This run uses the ASAP7 PDK with modified .lib files. The gates' delay, capacitance and power values were changed, so the results differ from those of the original ASAP7. The other PDK files (.lef, .gds, wire RC) are unchanged.

[config.mk]
export PLATFORM = asap7
export DESIGN_NAME = biquad_sequencer_flat
export DESIGN_NICKNAME = d
export VERILOG_FILES = /design/src/rtl/biquad_sequencer_if.sv /design/src/rtl/biquad_sequencer.sv /design/src/flat_wrapper.sv
export SDC_FILE = /design/constraint.sdc
export NUM_CORES = 2
export LEC_CHECK = 0
export BUFFER_PORTS_ARGS = -buffer_cell BUFx2_ASAP7_75t_R
export CAP_MARGIN = 15
export CELL_PAD_IN_SITES_DETAIL_PLACEMENT = 1
export CELL_PAD_IN_SITES_GLOBAL_PLACEMENT = 2
export CORE_ASPECT_RATIO = 1.2
export CORE_MARGIN = 0.75
export CORE_UTILIZATION = 30
export CORNER = TC
export DETAILED_ROUTE_END_ITERATION = 8
export PLACE_DENSITY_LB_ADDON = 0.12
export SLEW_MARGIN = 20
export SYNTH_ARGS = -nofsm -noshare
export SYNTH_HDL_FRONTEND = slang
export SYNTH_SLANG_ARGS = --single-unit
export TC_NLDM_LIB_FILES = /design/modified/asap7sc7p5t_AO_RVT_TT_nldm_211120.lib /design/modified/asap7sc7p5t_INVBUF_RVT_TT_nldm_220122.lib /design/modified/asap7sc7p5t_OA_RVT_TT_nldm_211120.lib /design/modified/asap7sc7p5t_SIMPLE_RVT_TT_nldm_211120.lib /design/modified/asap7sc7p5t_SEQ_RVT_TT_nldm_220123.lib
[constraint.sdc]
# times in ps, capacitances in fF
create_clock -name clk_144 -period 1500 [get_ports clk_144]
set_clock_uncertainty 5 [all_clocks]
set_input_delay 225 -clock clk_144 [delete_from_list [all_inputs] [get_ports clk_144]]
set_output_delay 225 -clock clk_144 [all_outputs]
set_load 0.5 [all_outputs]
[src/rtl/biquad_sequencer_if.sv]
// Frame, coefficient-bank and status signals of the time-multiplexed biquad sequencer.
// master = sample source / coefficient bank side, slave = sequencer.
interface biquad_sequencer_if #(
   parameter int unsigned CHANNELS = 2,
   parameter int unsigned DATA_W   = 16,
   parameter int unsigned ACC_W    = 64
);
   logic                         sample_stb;
   logic [CHANNELS*DATA_W-1:0]   sample_in;
   logic [2:0]                   filter;
   logic [2:0]                   coef_bank;
   logic [2:0]                   coef_idx;
   logic [ACC_W-1:0]             coef_data;
   logic [CHANNELS*DATA_W-1:0]   sample_out;
   logic                         out_valid;
   logic                         busy;
   logic                         overrun;

   modport master (
      output sample_stb, sample_in, filter, coef_data,
      input  coef_bank, coef_idx, sample_out, out_valid, busy, overrun
   );

   modport slave (
      input  sample_stb, sample_in, filter, coef_data,
      output coef_bank, coef_idx, sample_out, out_valid, busy, overrun
   );
endinterface

[src/rtl/biquad_sequencer.sv]
// Shares one signed MAC across CHANNELS biquads, five terms per channel per sample strobe.
// Optional FLUSH_ON_SWITCH_EN: clear all channel histories when a frame selects a new bank.
module biquad_sequencer #(
   parameter int unsigned CHANNELS = 2,
   parameter int unsigned DATA_W   = 16,
   parameter int unsigned ACC_W    = 64,
   parameter int unsigned SHIFT    = 30
) (
   input  logic                clk_144,
   input  logic                reset,
   biquad_sequencer_if.slave   bus
);
   localparam int unsigned CH_W   = (CHANNELS > 1) ? $clog2(CHANNELS) : 1;
   localparam int unsigned PROD_W = ACC_W + DATA_W;
   localparam logic signed [ACC_W-1:0] SAT_MAX = ACC_W'((64'sd1 <<< (DATA_W - 1)) - 64'sd1);
   localparam logic signed [ACC_W-1:0] SAT_MIN = ~SAT_MAX;

   typedef enum logic [1:0] {IDLE, MAC, WB, DONE} state_t;

   state_t                   state;
   logic [CH_W-1:0]          ch;
   logic signed [ACC_W-1:0]  acc;
   logic signed [DATA_W-1:0] x0 [CHANNELS];
   logic signed [DATA_W-1:0] x1 [CHANNELS];
   logic signed [DATA_W-1:0] x2 [CHANNELS];
   logic signed [DATA_W-1:0] y1 [CHANNELS];
   logic signed [DATA_W-1:0] y2 [CHANNELS];

   logic signed [DATA_W-1:0] op_c;
   logic signed [PROD_W-1:0] prod_c;
   logic signed [ACC_W-1:0]  term_c;
   logic signed [ACC_W-1:0]  sum_c;
   logic signed [DATA_W-1:0] sat_c;

   // Operand select, full-precision product, shift, accumulate and output clamp
   always_comb begin
      op_c = '0;
      case (bus.coef_idx)
         3'd0:    op_c = x0[ch];
         3'd1:    op_c = x1[ch];
         3'd2:    op_c = x2[ch];
         3'd3:    op_c = y1[ch];
         3'd4:    op_c = y2[ch];
         default: op_c = '0;
      endcase
      prod_c = PROD_W'($signed(bus.coef_data)) * PROD_W'(op_c);
      term_c = ACC_W'(prod_c >>> SHIFT);
      sum_c  = acc + term_c;
      if (acc > SAT_MAX)      sat_c = DATA_W'(SAT_MAX);
      else if (acc < SAT_MIN) sat_c = DATA_W'(SAT_MIN);
      else                    sat_c = DATA_W'(acc);
   end

   always_ff @(posedge clk_144) begin
      if (reset) begin
         state          <= IDLE;
         ch             <= '0;
         acc            <= '0;
         bus.coef_bank  <= '0;
         bus.coef_idx   <= '0;
         bus.sample_out <= '0;
         bus.out_valid  <= 1'b0;
         bus.busy       <= 1'b0;
         bus.overrun    <= 1'b0;
         for (int c = 0; c < CHANNELS; c++) begin
            x0[c] <= '0;
            x1[c] <= '0;
            x2[c] <= '0;
            y1[c] <= '0;
            y2[c] <= '0;
         end
      end else begin
         bus.out_valid <= 1'b0;
         if (bus.sample_stb && (state != IDLE)) bus.overrun <= 1'b1;
         case (state)
            IDLE: begin
               if (bus.sample_stb) begin
                  for (int c = 0; c < CHANNELS; c++) begin
                     x0[c] <= bus.sample_in[c*DATA_W +: DATA_W];
`ifdef FLUSH_ON_SWITCH_EN
                     if (bus.filter != bus.coef_bank) begin
                        x1[c] <= '0;
                        x2[c] <= '0;
                        y1[c] <= '0;
                        y2[c] <= '0;
                     end
`endif
                  end
                  bus.coef_bank <= bus.filter;
                  bus.coef_idx  <= '0;
                  bus.busy      <= 1'b1;
                  acc           <= '0;
                  ch            <= '0;
                  state         <= MAC;
               end
            end
            MAC: begin
               acc <= sum_c;
               if (bus.coef_idx == 3'd4) state <= WB;
               else bus.coef_idx <= bus.coef_idx + 3'd1;
            end
            WB: begin
               // y history keeps the clamped value so clipping cannot wind up the recursion
               x2[ch] <= x1[ch];
               x1[ch] <= x0[ch];
               y2[ch] <= y1[ch];
               y1[ch] <= sat_c;
               bus.sample_out[ch*DATA_W +: DATA_W] <= sat_c;
               acc          <= '0;
               bus.coef_idx <= '0;
               if (ch == CH_W'(CHANNELS - 1)) begin
                  state <= DONE;
               end else begin
                  ch    <= ch + CH_W'(1);
                  state <= MAC;
               end
            end
            DONE: begin
               bus.out_valid <= 1'b1;
               bus.busy      <= 1'b0;
               state         <= IDLE;
            end
            default: state <= IDLE;
         endcase
      end
   end
endmodule

[src/flat_wrapper.sv]
// flat-port wrapper written by rule: the top's interface ports become plain ports
module biquad_sequencer_flat 
#(
   parameter int unsigned CHANNELS = 2,
   parameter int unsigned DATA_W   = 16,
   parameter int unsigned ACC_W    = 64,
   parameter int unsigned SHIFT    = 30
)
  (clk_144, reset, bus_sample_stb, bus_sample_in, bus_filter, bus_coef_data, bus_coef_bank, bus_coef_idx, bus_sample_out, bus_out_valid, bus_busy, bus_overrun);
  biquad_sequencer_if #(.CHANNELS(CHANNELS), .DATA_W(DATA_W), .ACC_W(ACC_W)) bus_i ();
  input  logic clk_144;
  input  logic reset;
  input wire logic [$bits(bus_i.sample_stb)-1:0] bus_sample_stb;
  input wire logic [$bits(bus_i.sample_in)-1:0] bus_sample_in;
  input wire logic [$bits(bus_i.filter)-1:0] bus_filter;
  input wire logic [$bits(bus_i.coef_data)-1:0] bus_coef_data;
  output wire logic [$bits(bus_i.coef_bank)-1:0] bus_coef_bank;
  output wire logic [$bits(bus_i.coef_idx)-1:0] bus_coef_idx;
  output wire logic [$bits(bus_i.sample_out)-1:0] bus_sample_out;
  output wire logic [$bits(bus_i.out_valid)-1:0] bus_out_valid;
  output wire logic [$bits(bus_i.busy)-1:0] bus_busy;
  output wire logic [$bits(bus_i.overrun)-1:0] bus_overrun;
  assign bus_i.sample_stb = bus_sample_stb;
  assign bus_i.sample_in = bus_sample_in;
  assign bus_i.filter = bus_filter;
  assign bus_i.coef_data = bus_coef_data;
  assign bus_coef_bank = bus_i.coef_bank;
  assign bus_coef_idx = bus_i.coef_idx;
  assign bus_sample_out = bus_i.sample_out;
  assign bus_out_valid = bus_i.out_valid;
  assign bus_busy = bus_i.busy;
  assign bus_overrun = bus_i.overrun;
  biquad_sequencer #(.CHANNELS(CHANNELS), .DATA_W(DATA_W), .ACC_W(ACC_W), .SHIFT(SHIFT)) u_core (.clk_144(clk_144), .reset(reset), .bus(bus_i));
endmodule
[asap7_excerpts/config.mk]
# From asap7/config.mk (excerpt)
# A value set with ?= is a default, which the design's own settings replace.
export DONT_USE_CELLS          = *x1p*_ASAP7* *xp*_ASAP7*
export DONT_USE_CELLS          += SDF* ICG*
export PLACE_DENSITY ?= 0.60
export MIN_ROUTING_LAYER       ?= M2
export MIN_CLK_ROUTING_LAYER   ?= M4
export MAX_ROUTING_LAYER       ?= M7
[asap7_excerpts/tech.lef]
# From asap7/lef/asap7_tech_1x_201209.lef (excerpt)
LAYER M2
  TYPE ROUTING ;
  DIRECTION HORIZONTAL ;
  WIDTH 0.018 ;
  PITCH 0.045 0.036 ;
END M2
LAYER M3
  TYPE ROUTING ;
  DIRECTION VERTICAL ;
  PITCH 0.036 ;
  WIDTH 0.018 ;
END M3
LAYER M4
  TYPE ROUTING ;
  DIRECTION HORIZONTAL ;
  PITCH 0.048 ;
  WIDTH 0.024 ;
END M4
LAYER M5
  TYPE ROUTING ;
  DIRECTION VERTICAL ;
  PITCH 0.048 ;
  WIDTH 0.024 ;
END M5
LAYER M6
  TYPE ROUTING ;
  DIRECTION HORIZONTAL ;
  PITCH 0.064 ;
  WIDTH 0.032 ;
END M6
LAYER M7
  TYPE ROUTING ;
  DIRECTION VERTICAL ;
  PITCH 0.064 ;
  WIDTH 0.032 ;
  TYPE ROUTING ;
  DIRECTION VERTICAL ;
END M7
# From asap7/lef/asap7sc7p5t_28_R_1x_220121a.lef (excerpt)
SITE asap7sc7p5t
  CLASS CORE ;
  SIZE 0.054 BY 0.270 ;
END asap7sc7p5t
[asap7_excerpts/setRC.tcl]
# From asap7/setRC.tcl (excerpt)
# Resistance in kohm and capacitance in fF, per um of wire. Final timing uses extracted values instead.
set_layer_rc -layer M2 -resistance 4.62311E-02 -capacitance 1.84542E-01
set_layer_rc -layer M3 -resistance 3.63251E-02 -capacitance 1.53955E-01
set_layer_rc -layer M4 -resistance 2.03083E-02 -capacitance 1.89434E-01
set_layer_rc -layer M5 -resistance 1.93005E-02 -capacitance 1.71593E-01
set_layer_rc -layer M6 -resistance 1.18619E-02 -capacitance 1.76146E-01
set_layer_rc -layer M7 -resistance 1.25311E-02 -capacitance 1.47030E-01
set_wire_rc -signal -resistance 3.23151E-02 -capacitance 1.73323E-01
set_wire_rc -clock -resistance 5.13971E-02 -capacitance 1.44549E-01
[asap7_excerpts/modified/cells.lib]
/* modified .lib: these are not the original PDK's values */
/* Excerpt of the modified library that the flow read. It holds, for a selection of cell families,
   the type with the most total area after synthesis. It also covers part of the worst setup path
   after synthesis. Delay tables are given for some arcs of that path, cut to the rows and columns
   near its slews and loads. Where several tables fit an arc's edges, the slowest sets its delay;
   tables that set no delay on this path are left out. Further tables are examples, with their first
   few index points only. All files have the units and conditions of the first. Everything else is
   left out. */
/* /design/modified/asap7sc7p5t_AO_RVT_TT_nldm_211120.lib (modified) */
library (asap7sc7p5t_AO_RVT_TT_nldm_211120) {
  delay_model : table_lookup;
  capacitive_load_unit (1,ff);
  leakage_power_unit : "1pW";
  time_unit : "1ps";
  voltage_unit : "1V";
  nom_voltage : 0.7;
  lu_table_template (delay_template_7x7_x1) {
    variable_1 : input_net_transition;
    variable_2 : total_output_net_capacitance;
  }
  cell (AO21x1_ASAP7_75t_R) {
    area : 0.08748;
    leakage_power () {
      value : 107.986;
    }
    pin (Y) {
      direction : output;
      function : "(A1 * A2) + (B)";
    }
    pin (A1) {
      direction : input;
      capacitance : 0.539344;
      rise_capacitance : 0.539344;
      fall_capacitance : 0.531055;
    }
    pin (A2) {
      direction : input;
      capacitance : 0.552919;
      rise_capacitance : 0.552919;
      fall_capacitance : 0.552522;
    }
    pin (B) {
      direction : input;
      capacitance : 0.553615;
      rise_capacitance : 0.547575;
      fall_capacitance : 0.553615;
    }
  }
  cell (AO221x1_ASAP7_75t_R) {
    area : 0.1458;
    pin (Y) {
      direction : output;
      function : "(A1 * A2) + (B1 * B2) + (C)";
      timing () {
        related_pin : "A2";
        timing_sense : positive_unate;
        timing_type : combinational;
        when : "(A1 * !B1 * !B2 * !C)";
        cell_rise (delay_template_7x7_x1) {
          index_1 ("10, 20, 40, 80");
          index_2 ("0.72, 1.44");
          values ( \
            "19.3577, 21.9807", \
            "20.9636, 23.5901", \
            "24.197, 26.8098", \
            "29.3143, 32.0062" \
          );
        }
      }
    }
    pin (A1) {
      direction : input;
      capacitance : 0.457753;
      rise_capacitance : 0.450973;
      fall_capacitance : 0.457753;
    }
    pin (A2) {
      direction : input;
      capacitance : 0.424478;
      rise_capacitance : 0.42233;
      fall_capacitance : 0.424478;
    }
    pin (B1) {
      direction : input;
      capacitance : 0.502301;
      rise_capacitance : 0.502116;
      fall_capacitance : 0.502301;
    }
    pin (B2) {
      direction : input;
      capacitance : 0.470405;
      rise_capacitance : 0.470405;
      fall_capacitance : 0.465023;
    }
    pin (C) {
      direction : input;
      capacitance : 0.467208;
      rise_capacitance : 0.460994;
      fall_capacitance : 0.467208;
    }
  }
}
/* /design/modified/asap7sc7p5t_INVBUF_RVT_TT_nldm_220122.lib (modified) */
library (asap7sc7p5t_INVBUF_RVT_TT_nldm_211120) {
  lu_table_template (delay_template_7x7_x1) {
    variable_1 : input_net_transition;
    variable_2 : total_output_net_capacitance;
  }
  power_lut_template (power_template_7x7_x1) {
    variable_1 : input_transition_time;
    variable_2 : total_output_net_capacitance;
  }
  cell (BUFx2_ASAP7_75t_R) {
    area : 0.0729;
    leakage_power () {
      value : 96.8625;
    }
    pin (Y) {
      direction : output;
      function : "A";
    }
    pin (A) {
      direction : input;
      capacitance : 0.411395;
      rise_capacitance : 0.411395;
      fall_capacitance : 0.411357;
    }
  }
  cell (BUFx3_ASAP7_75t_R) {
    area : 0.08748;
    pin (Y) {
      direction : output;
      function : "A";
      timing () {
        related_pin : "A";
        timing_sense : positive_unate;
        timing_type : combinational;
        cell_fall (delay_template_7x7_x1) {
          index_1 ("5, 10, 20");
          index_2 ("5.76, 11.52, 23.04");
          values ( \
            "21.9466, 28.3971, 40.7059", \
            "23.5939, 30.0663, 42.3828", \
            "27.1336, 33.4418, 45.7469" \
          );
        }
      }
    }
    pin (A) {
      direction : input;
      capacitance : 0.484784;
      rise_capacitance : 0.484784;
      fall_capacitance : 0.484766;
    }
  }
  cell (INVx1_ASAP7_75t_R) {
    area : 0.04374;
    leakage_power () {
      value : 54.7399;
    }
    pin (Y) {
      direction : output;
      function : "!A";
      timing () {
        related_pin : "A";
        timing_sense : negative_unate;
        timing_type : combinational;
        cell_rise (delay_template_7x7_x1) {
          index_1 ("5, 10");
          index_2 ("0.72, 1.44, 2.88");
          values ( \
            "5.31851, 7.57776, 11.9931", \
            "6.69851, 8.94424, 13.3309" \
          );
        }
      }
      internal_power () {
        related_pin : "A";
        rise_power (power_template_7x7_x1) {
          index_1 ("5, 10");
          index_2 ("0.72, 1.44");
          values ( \
            "0.149538, 0.153451", \
            "0.142972, 0.146663" \
          );
        }
      }
    }
    pin (A) {
      direction : input;
      capacitance : 0.60133;
      rise_capacitance : 0.60133;
      fall_capacitance : 0.601058;
    }
  }
}
/* /design/modified/asap7sc7p5t_OA_RVT_TT_nldm_211120.lib (modified) */
library (asap7sc7p5t_OA_RVT_TT_nldm_211120) {
  lu_table_template (delay_template_7x7_x1) {
    variable_1 : input_net_transition;
    variable_2 : total_output_net_capacitance;
  }
  cell (OA211x2_ASAP7_75t_R) {
    area : 0.11664;
    pin (Y) {
      direction : output;
      function : "(A1 * B * C) + (A2 * B * C)";
      timing () {
        related_pin : "C";
        timing_sense : positive_unate;
        timing_type : combinational;
        when : "(A1 * A2 * B)";
        cell_fall (delay_template_7x7_x1) {
          index_1 ("5, 10");
          index_2 ("1.44, 2.88");
          values ( \
            "31.0849, 34.491", \
            "32.4642, 35.8902" \
          );
        }
      }
    }
    pin (A1) {
      direction : input;
      capacitance : 0.522258;
      rise_capacitance : 0.516942;
      fall_capacitance : 0.522258;
    }
    pin (A2) {
      direction : input;
      capacitance : 0.553092;
      rise_capacitance : 0.552817;
      fall_capacitance : 0.553092;
    }
    pin (B) {
      direction : input;
      capacitance : 0.421379;
      rise_capacitance : 0.421379;
      fall_capacitance : 0.414677;
    }
    pin (C) {
      direction : input;
      capacitance : 0.432766;
      rise_capacitance : 0.432766;
      fall_capacitance : 0.423566;
    }
  }
  cell (OAI22x1_ASAP7_75t_R) {
    area : 0.1458;
    leakage_power () {
      value : 200.576;
    }
    pin (Y) {
      direction : output;
      function : "(!A1 * !A2) + (!B1 * !B2)";
    }
    pin (A1) {
      direction : input;
      capacitance : 1.14519;
      rise_capacitance : 1.12802;
      fall_capacitance : 1.14519;
    }
    pin (A2) {
      direction : input;
      capacitance : 1.29277;
      rise_capacitance : 1.29277;
      fall_capacitance : 1.29073;
    }
    pin (B1) {
      direction : input;
      capacitance : 1.04726;
      rise_capacitance : 1.04546;
      fall_capacitance : 1.04726;
    }
    pin (B2) {
      direction : input;
      capacitance : 1.20032;
      rise_capacitance : 1.20032;
      fall_capacitance : 1.18374;
    }
  }
}
/* /design/modified/asap7sc7p5t_SIMPLE_RVT_TT_nldm_211120.lib (modified) */
library (asap7sc7p5t_SIMPLE_RVT_TT_nldm_211120) {
  lu_table_template (delay_template_7x7_x1) {
    variable_1 : input_net_transition;
    variable_2 : total_output_net_capacitance;
  }
  power_lut_template (power_template_7x7_x1) {
    variable_1 : input_transition_time;
    variable_2 : total_output_net_capacitance;
  }
  cell (AND2x2_ASAP7_75t_R) {
    area : 0.08748;
    leakage_power () {
      value : 127.318;
    }
    pin (Y) {
      direction : output;
      function : "(A * B)";
      internal_power () {
        related_pin : "B";
        rise_power (power_template_7x7_x1) {
          index_1 ("5, 10, 20");
          index_2 ("1.44, 2.88, 5.76");
          values ( \
            "0.213618, 0.223289, 0.233192", \
            "0.209492, 0.219057, 0.229187", \
            "0.20206, 0.207611, 0.216445" \
          );
        }
      }
    }
    pin (A) {
      direction : input;
      capacitance : 0.560658;
      rise_capacitance : 0.560658;
      fall_capacitance : 0.545319;
    }
    pin (B) {
      direction : input;
      capacitance : 0.610534;
      rise_capacitance : 0.610189;
      fall_capacitance : 0.610534;
    }
  }
  cell (AND5x1_ASAP7_75t_R) {
    area : 0.11664;
    pin (Y) {
      direction : output;
      function : "(A * B * C * D * E)";
      timing () {
        related_pin : "E";
        timing_sense : positive_unate;
        timing_type : combinational;
        cell_rise (delay_template_7x7_x1) {
          index_1 ("10, 20, 40");
          index_2 ("5.76, 11.52");
          values ( \
            "74.5564, 103.043", \
            "76.4822, 104.959", \
            "79.5709, 108.071" \
          );
        }
      }
    }
    pin (A) {
      direction : input;
      capacitance : 0.597927;
      rise_capacitance : 0.59571;
      fall_capacitance : 0.597927;
    }
    pin (B) {
      direction : input;
      capacitance : 0.542488;
      rise_capacitance : 0.542488;
      fall_capacitance : 0.530097;
    }
    pin (C) {
      direction : input;
      capacitance : 0.541411;
      rise_capacitance : 0.541411;
      fall_capacitance : 0.527668;
    }
    pin (D) {
      direction : input;
      capacitance : 0.543081;
      rise_capacitance : 0.543081;
      fall_capacitance : 0.52811;
    }
    pin (E) {
      direction : input;
      capacitance : 0.585828;
      rise_capacitance : 0.585828;
      fall_capacitance : 0.569693;
    }
  }
  cell (FAx1_ASAP7_75t_R) {
    area : 0.20412;
    leakage_power () {
      value : 178.239;
    }
    pin (CON) {
      direction : output;
      function : "(!A * !B) + (!A * !CI) + (!B * !CI)";
      timing () {
        related_pin : "A";
        timing_sense : negative_unate;
        timing_type : combinational;
        cell_rise (delay_template_7x7_x1) {
          index_1 ("5, 10");
          index_2 ("0.72, 1.44");
          values ( \
            "20.2065, 26.134", \
            "21.8896, 27.8737" \
          );
        }
      }
      internal_power () {
        related_pin : "CI";
        when : "(!A * B)";
        rise_power (power_template_7x7_x1) {
          index_1 ("5, 10");
          index_2 ("0.72, 1.44, 2.88");
          values ( \
            "0.189593, 0.190329, 0.191027", \
            "0.188252, 0.1889, 0.189758" \
          );
        }
      }
    }
    pin (SN) {
      direction : output;
      function : "(A * B * !CI) + (A * !B * CI) + (!A * B * CI) + (!A * !B * !CI)";
    }
    pin (A) {
      direction : input;
      capacitance : 1.69907;
      rise_capacitance : 1.69566;
      fall_capacitance : 1.69907;
    }
    pin (B) {
      direction : input;
      capacitance : 1.85694;
      rise_capacitance : 1.85615;
      fall_capacitance : 1.85694;
    }
    pin (CI) {
      direction : input;
      capacitance : 1.38985;
      rise_capacitance : 1.38784;
      fall_capacitance : 1.38985;
    }
  }
  cell (NAND2x1_ASAP7_75t_R) {
    area : 0.08748;
    leakage_power () {
      value : 112.22;
    }
    pin (Y) {
      direction : output;
      function : "(!A) + (!B)";
      timing () {
        related_pin : "A";
        timing_sense : negative_unate;
        timing_type : combinational;
        cell_fall (delay_template_7x7_x1) {
          index_1 ("10, 20, 40, 80");
          index_2 ("0.72, 1.44");
          values ( \
            "6.16863, 7.65842", \
            "7.44569, 9.19863", \
            "9.25568, 11.4164", \
            "11.3996, 14.359" \
          );
        }
      }
    }
    pin (A) {
      direction : input;
      capacitance : 1.17832;
      rise_capacitance : 1.17832;
      fall_capacitance : 1.13523;
    }
    pin (B) {
      direction : input;
      capacitance : 1.17849;
      rise_capacitance : 1.17672;
      fall_capacitance : 1.17849;
    }
  }
  cell (NOR2x1_ASAP7_75t_R) {
    area : 0.08748;
    leakage_power () {
      value : 86.9866;
    }
    pin (Y) {
      direction : output;
      function : "(!A * !B)";
      timing () {
        related_pin : "A";
        timing_sense : negative_unate;
        timing_type : combinational;
        cell_rise (delay_template_7x7_x1) {
          index_1 ("5, 10, 20");
          index_2 ("0.72, 1.44, 2.88");
          values ( \
            "9.78094, 12.7377, 18.5626", \
            "11.3655, 14.3456, 20.2008", \
            "13.8814, 17.1975, 23.0841" \
          );
        }
      }
    }
    pin (A) {
      direction : input;
      capacitance : 0.791074;
      rise_capacitance : 0.761357;
      fall_capacitance : 0.791074;
    }
    pin (B) {
      direction : input;
      capacitance : 0.803572;
      rise_capacitance : 0.803572;
      fall_capacitance : 0.801621;
    }
  }
  cell (OR2x2_ASAP7_75t_R) {
    area : 0.08748;
    leakage_power () {
      value : 112.639;
    }
    pin (Y) {
      direction : output;
      function : "(A) + (B)";
      timing () {
        related_pin : "A";
        timing_sense : positive_unate;
        timing_type : combinational;
        cell_rise (delay_template_7x7_x1) {
          index_1 ("5, 10");
          index_2 ("1.44, 2.88");
          values ( \
            "15.139, 17.8995", \
            "16.5825, 19.356" \
          );
        }
      }
    }
    pin (A) {
      direction : input;
      capacitance : 0.405374;
      rise_capacitance : 0.396366;
      fall_capacitance : 0.405374;
    }
    pin (B) {
      direction : input;
      capacitance : 0.416611;
      rise_capacitance : 0.416611;
      fall_capacitance : 0.415647;
    }
  }
  cell (XNOR2x2_ASAP7_75t_R) {
    area : 0.16038;
    leakage_power () {
      value : 203.422;
    }
    pin (Y) {
      direction : output;
      function : "(A * B) + (!A * !B)";
      timing () {
        related_pin : "B";
        timing_sense : negative_unate;
        timing_type : combinational;
        when : "!A";
        cell_fall (delay_template_7x7_x1) {
          index_1 ("5, 10");
          index_2 ("1.44, 2.88, 5.76");
          values ( \
            "37.2012, 41.1843, 47.6604", \
            "38.8183, 42.7646, 49.2464" \
          );
        }
      }
    }
    pin (A) {
      direction : input;
      capacitance : 0.943475;
      rise_capacitance : 0.939341;
      fall_capacitance : 0.943475;
    }
    pin (B) {
      direction : input;
      capacitance : 0.912138;
      rise_capacitance : 0.912138;
      fall_capacitance : 0.810697;
    }
  }
}
/* /design/modified/asap7sc7p5t_SEQ_RVT_TT_nldm_220123.lib (modified) */
library (asap7sc7p5t_SEQ_RVT_TT_nldm_220123) {
  lu_table_template (delay_template_7x7) {
    variable_1 : input_net_transition;
    variable_2 : total_output_net_capacitance;
  }
  cell (DFFHQNx1_ASAP7_75t_R) {
    area : 0.2916;
    leakage_power () {
      value : 273.387;
    }
    pin (QN) {
      direction : output;
      function : "IQN";
      timing () {
        related_pin : "CLK";
        timing_sense : non_unate;
        timing_type : rising_edge;
        cell_fall (delay_template_7x7) {
          index_1 ("5, 10, 20");
          index_2 ("0.72, 1.44, 2.88");
          values ( \
            "49.4822, 55.1857, 64.2499", \
            "51.3775, 57.0795, 66.1446", \
            "54.9433, 60.6469, 69.7102" \
          );
        }
      }
    }
    pin (CLK) {
      direction : input;
      capacitance : 0.427262;
      rise_capacitance : 0.42702;
      fall_capacitance : 0.427262;
    }
    pin (D) {
      direction : input;
      capacitance : 0.50294;
      rise_capacitance : 0.50294;
      fall_capacitance : 0.500135;
    }
    ff (IQN,IQNN) {
      clocked_on : "CLK";
      next_state : "!D";
    }
  }
}
The following results are with the modified .lib, not the original.
Cells and area after synthesis, for the excerpt's cell types --
Instances and area:
- FAx1 | count 900, area 183.708 µm²
- AND2x2 | count 1074, area 93.954 µm²
- INVx1 | count 1807, area 79.038 µm²
- DFFHQNx1 | count 269, area 78.440 µm²
- XNOR2x2 | count 214, area 34.321 µm²
- BUFx2 | count 413, area 30.108 µm²
- OAI22x1 | count 186, area 27.119 µm²
- NAND2x1 | count 233, area 20.383 µm²
- AO21x1 | count 220, area 19.246 µm²
- NOR2x1 | count 214, area 18.721 µm²
- OR2x2 | count 161, area 14.084 µm²
- OA211x2 | count 59, area 6.882 µm²
- AO221x1 | count 13, area 1.895 µm²
- AND5x1 | count 16, area 1.866 µm²
- BUFx3 | count 6, area 0.525 µm²
- other types (38) | count 1225, area 148.322 µm²
- total | count 7010, area 758.612 µm²

Slew, load and delay along the worst setup path after synthesis --
Ideal clock, no wire load.
Start of the path: path type register to register, launch clock arrival 0.0 ps
Arcs:
- DFFHQNx1 | timing arc CLK -> QN, transitions rise -> fall, input slew 0.0 ps, fanout 1, output load 0.93 fF, cell delay 49.2 ps
- BUFx6f | timing arc A -> Y, transitions fall -> fall, input slew 22.4 ps, fanout 5, output load 5.12 fF, cell delay 23.0 ps
- BUFx4f | timing arc A -> Y, transitions fall -> fall, input slew 10.4 ps, fanout 10, output load 6.73 fF, cell delay 22.6 ps
- BUFx3 | timing arc A -> Y, transitions fall -> fall, input slew 15.4 ps, fanout 10, output load 6.18 fF, cell delay 26.0 ps
- BUFx2 | timing arc A -> Y, transitions fall -> fall, input slew 17.9 ps, fanout 10, output load 5.91 fF, cell delay 30.6 ps
- BUFx2 | timing arc A -> Y, transitions fall -> fall, input slew 23.5 ps, fanout 10, output load 5.91 fF, cell delay 32.4 ps
- BUFx2 | timing arc A -> Y, transitions fall -> fall, input slew 23.6 ps, fanout 10, output load 5.91 fF, cell delay 32.5 ps
- BUFx2 | timing arc A -> Y, transitions fall -> fall, input slew 23.6 ps, fanout 10, output load 6.11 fF, cell delay 32.8 ps
- AND2x2 | timing arc B -> Y, transitions fall -> fall, input slew 24.2 ps, fanout 1, output load 0.55 fF, cell delay 28.8 ps
- AO21x1 | timing arc B -> Y, transitions fall -> fall, input slew 9.3 ps, fanout 3, output load 2.87 fF, cell delay 21.4 ps
- OA222x2 | timing arc C1 -> Y, transitions fall -> fall, input slew 16.9 ps, fanout 1, output load 1.14 fF, cell delay 28.9 ps
- NAND2x1 | timing arc A -> Y, transitions fall -> rise, input slew 10.6 ps, fanout 6, output load 3.73 fF, cell delay 17.2 ps
- [23 not listed]
- OA211x2 | timing arc C -> Y, transitions fall -> fall, input slew 5.8 ps, fanout 2, output load 1.84 fF, cell delay 32.2 ps
- XOR2x2 | timing arc A -> Y, transitions fall -> rise, input slew 14.2 ps, fanout 2, output load 1.05 fF, cell delay 37.2 ps
- BUFx2 | timing arc A -> Y, transitions rise -> rise, input slew 12.1 ps, fanout 10, output load 6.41 fF, cell delay 29.4 ps
- NAND2x1 | timing arc A -> Y, transitions rise -> fall, input slew 30.8 ps, fanout 2, output load 1.07 fF, cell delay 9.4 ps
- OA21x2 | timing arc B -> Y, transitions fall -> fall, input slew 11.4 ps, fanout 2, output load 1.15 fF, cell delay 15.7 ps
- INVx1 | timing arc A -> Y, transitions fall -> rise, input slew 8.7 ps, fanout 3, output load 2.13 fF, cell delay 10.7 ps
- AND5x1 | timing arc E -> Y, transitions rise -> rise, input slew 16.3 ps, fanout 2, output load 1.59 fF, cell delay 55.2 ps
- AO221x1 | timing arc A2 -> Y, transitions rise -> rise, input slew 29.1 ps, fanout 1, output load 0.61 fF, cell delay 22.1 ps
- OA21x2 | timing arc B -> Y, transitions rise -> rise, input slew 9.1 ps, fanout 1, output load 0.91 fF, cell delay 18.0 ps
- XNOR2x2 | timing arc B -> Y, transitions rise -> fall, input slew 8.8 ps, fanout 1, output load 1.18 fF, cell delay 37.7 ps
- OAI22x1 | timing arc B2 -> Y, transitions fall -> rise, input slew 12.2 ps, fanout 1, output load 0.61 fF, cell delay 11.7 ps
- AND2x2 | timing arc B -> Y, transitions rise -> rise, input slew 20.7 ps, fanout 1, output load 0.50 fF, cell delay 26.5 ps
End of the path: arrival time 1416.5 ps, data required time 1473.2 ps, setup slack 56.6 ps

The following results are with the modified .lib, not the original.
==> run metrics <==
status=finished clean; share of layout cells above drive strength 1=0.3518; global-route wire length before repair=32910 um; Pre-antenna DRT Iters=7; H-tree depth=1; Setup WS pre-CTS=25.38 ps; iteration-0 DRC count of the detailed router=1234; CTS tree=done; Overflow after GRT=0; Synth Register Bits=269; DPL Wire Length=18280 um; via count=54320; vias in the first global route=53440; Worst VDD drop=1.361 mV; most frequent cell after synthesis=INVx1; nets@finish=7959; Routed Antenna Nets=0; Area growth syn-to-layout=3.240%; Wirelength per Cell=2.967 um; Post-Synthesis Cells=7010; Synth Flop Type=DFFHQNx1; routability cong.=0.5724; number of port buffers=142; Synth area leaders=FAx1 24%, AND2x2 12%, INVx1 10%; worst-path cell with the longest stage delay=FAx1; fin util=0.3117; Max Freq=685.8 MHz; Worst EP required=1553 ps; Core ar.=0.002513 sq mm; clock root cell=BUFx16f; minimum clock period=1458 ps; syn avg cell area=0.1082 sq um; crit-path max FO=46; chip height=56.59 um; initial core utilization=0.3019; final setup fails=0; largest net degree at the start of global routing=81; CP peak stage delay=111 ps; startpoint types=flip-flop; Filler cells=14820; Slew HR=0.1993; Hold Violations, Final=0; Seq/Total Area, Yosys=0.1034; cts hold-fix bufs=0; Pins Over Slew Limit=0; I/O Pins=143; Chip Width=47.40 um; number of placement rows=203; post-DR vias/cell=7.265; GRT Total Usage=0.09865; final routed DRC violation total=0; top cell type's share of synthesized area=0.2422; Clk Latency, worst-skew pair=74 ps; CP Class=reg2reg; Netlist Area Pre-Place=758.6 sq um; Slew @ Worst Pin=256.2 ps; cts bufs inserted=18; Total Power=3.159 mW; Power Dens Cells=4033 mW/mm^2; Syn Nets=8012; crit end category=flip-flop; Worst Path Arrival=1511 ps; Leakage=685.0 nW; die area=0.002682 sq mm; synth cell count leaders=1807 x INVx1, 1074 x AND2x2, 900 x FAx1; PnR worst setup slack=41.85 ps; share of the clock period used by the worst path=0.9721; Synth area leader=FAx1; Distinct cells, synth=53; clk slew on worst S/H paths=15 ps; max cap viols=0; Synthesis Warnings=1; total routed wirelength=22180 um; Min-Delay Path Class=reg2reg; Sink Count=269; Bufs on Longest Clock Path=3; Async SR Flop Fraction=0; antenna diode count=0
==> worst paths after layout <==
path                   startpoint               to  slack, ps  cells after the start
setup / recovery        flip-flop   u_core.acc[61]         42                     39
hold / removal    u_core.x2[1][5]  u_core.x2[1][5]         49                      1
setup reg to reg        flip-flop   u_core.acc[61]         42                     39
hold reg to reg   u_core.x2[1][5]  u_core.x2[1][5]         49                      1
==> layout make-up <==
class / count / area [sq um] / share of cell area
Clock buffer: 21 / 7.829 / 0.009997
Clock inverter: 11 / 1.531 / 0.001955
Inverter: 1811 / 79.29 / 0.1012
Multi-Input combinational cell: 4501 / 568.9 / 0.7263
Sequential cell: 269 / 78.47 / 0.1002
Tap cell: 508 / 14.81 / 0.01891
Timing Repair Buffer: 356 / 32.40 / 0.04136
==> cell usage in the layout, fill, tap and decap left out, types with 108 or more instances in the layout <==
cell and n:
INVx1 1807, AND2x2 1074, FAx1 900, DFFHQNx1 268
NAND2x1 233, AO21x1 219, NOR2x1 214, XNOR2x2 214
OA21x2 198, OAI22x1 186, BUFx3 169, OR2x2 161
MAJx2 155, AND3x1 149, BUFx2 142, OR3x1 109
AOI21x1 108
==> routing by layer <==
metal	track usage	vias to the layer above	wire [um]
M3	0.2145	1563	11460
M7	0	-	0
M2	0.2464	33500	9750
M6	0	0	0
M4	0.007514	132	815
M1	-	19130	-
M5	0.005641	2	159
==> per-stage QoR <==
step	hold slack (ps)	setup TNS, ps	std cells	cell area [sq um]
2_1_floorplan	47.09	0	7010	758.6
3_3_place_gp	48.50	0	7390	768.1
3_5_place_dp	48.82	0	7390	768.1
4_1_cts	49.50	0	7422	777.4
5_1_grt	50.92	-0.1846	7477	783.2
6_report	49.26	0	7477	783.2
==> state kept, by name (all words and copies together) (netlist names), 3 cells and up, named ones only <==
name	flops
u_core.acc	64
u_core.bus.coef_bank	3
u_core.bus.coef_idx	3
u_core.bus.sample_out	32
u_core.x0	32
u_core.x1	32
u_core.x2	32
u_core.y1	32
u_core.y2	32
==> power by group <==
part / switching, mW / leakage [nW] / total (mW) / internal (mW)
Combinational: 1.42 / 604 / 2.64 / 1.22
Sequential: 0.0417 / 70.7 / 0.339 / 0.297
Clock: 0.0820 / 10.5 / 0.185 / 0.103
==> worst max-delay path, delay by kind of cell, from the launching register on <==
kind	cells	cell delay [ps]
and+or+nand+nor	10	315
xor gates and xnor gates	3	149
buffers and inverters	9	199
adders and majority gates	6	348
AOI/OAI and AO/OA	11	295
DFF	1	82
==> cell families after synthesis <==
kind of cell,count (synthesis),synth area share
flip-flops,269,0.1034
AND/OR/NAND/NOR,2115,0.2506
buffers and inverters,2240,0.1468
adder cells (fa/ha/maj),1055,0.2690
AO/OA/AOI/OAI,1006,0.1614
XOR/XNOR,325,0.06886
==> what timing repair did <==
| action | CTS | global route |
|---|---|---|
| setup endpoints to repair | 0 | 21 |
| setup buffers | 0 | 51 |
| gates resized for setup | 0 | 1 |
No activity file was read; power rests on OpenSTA's default activity.
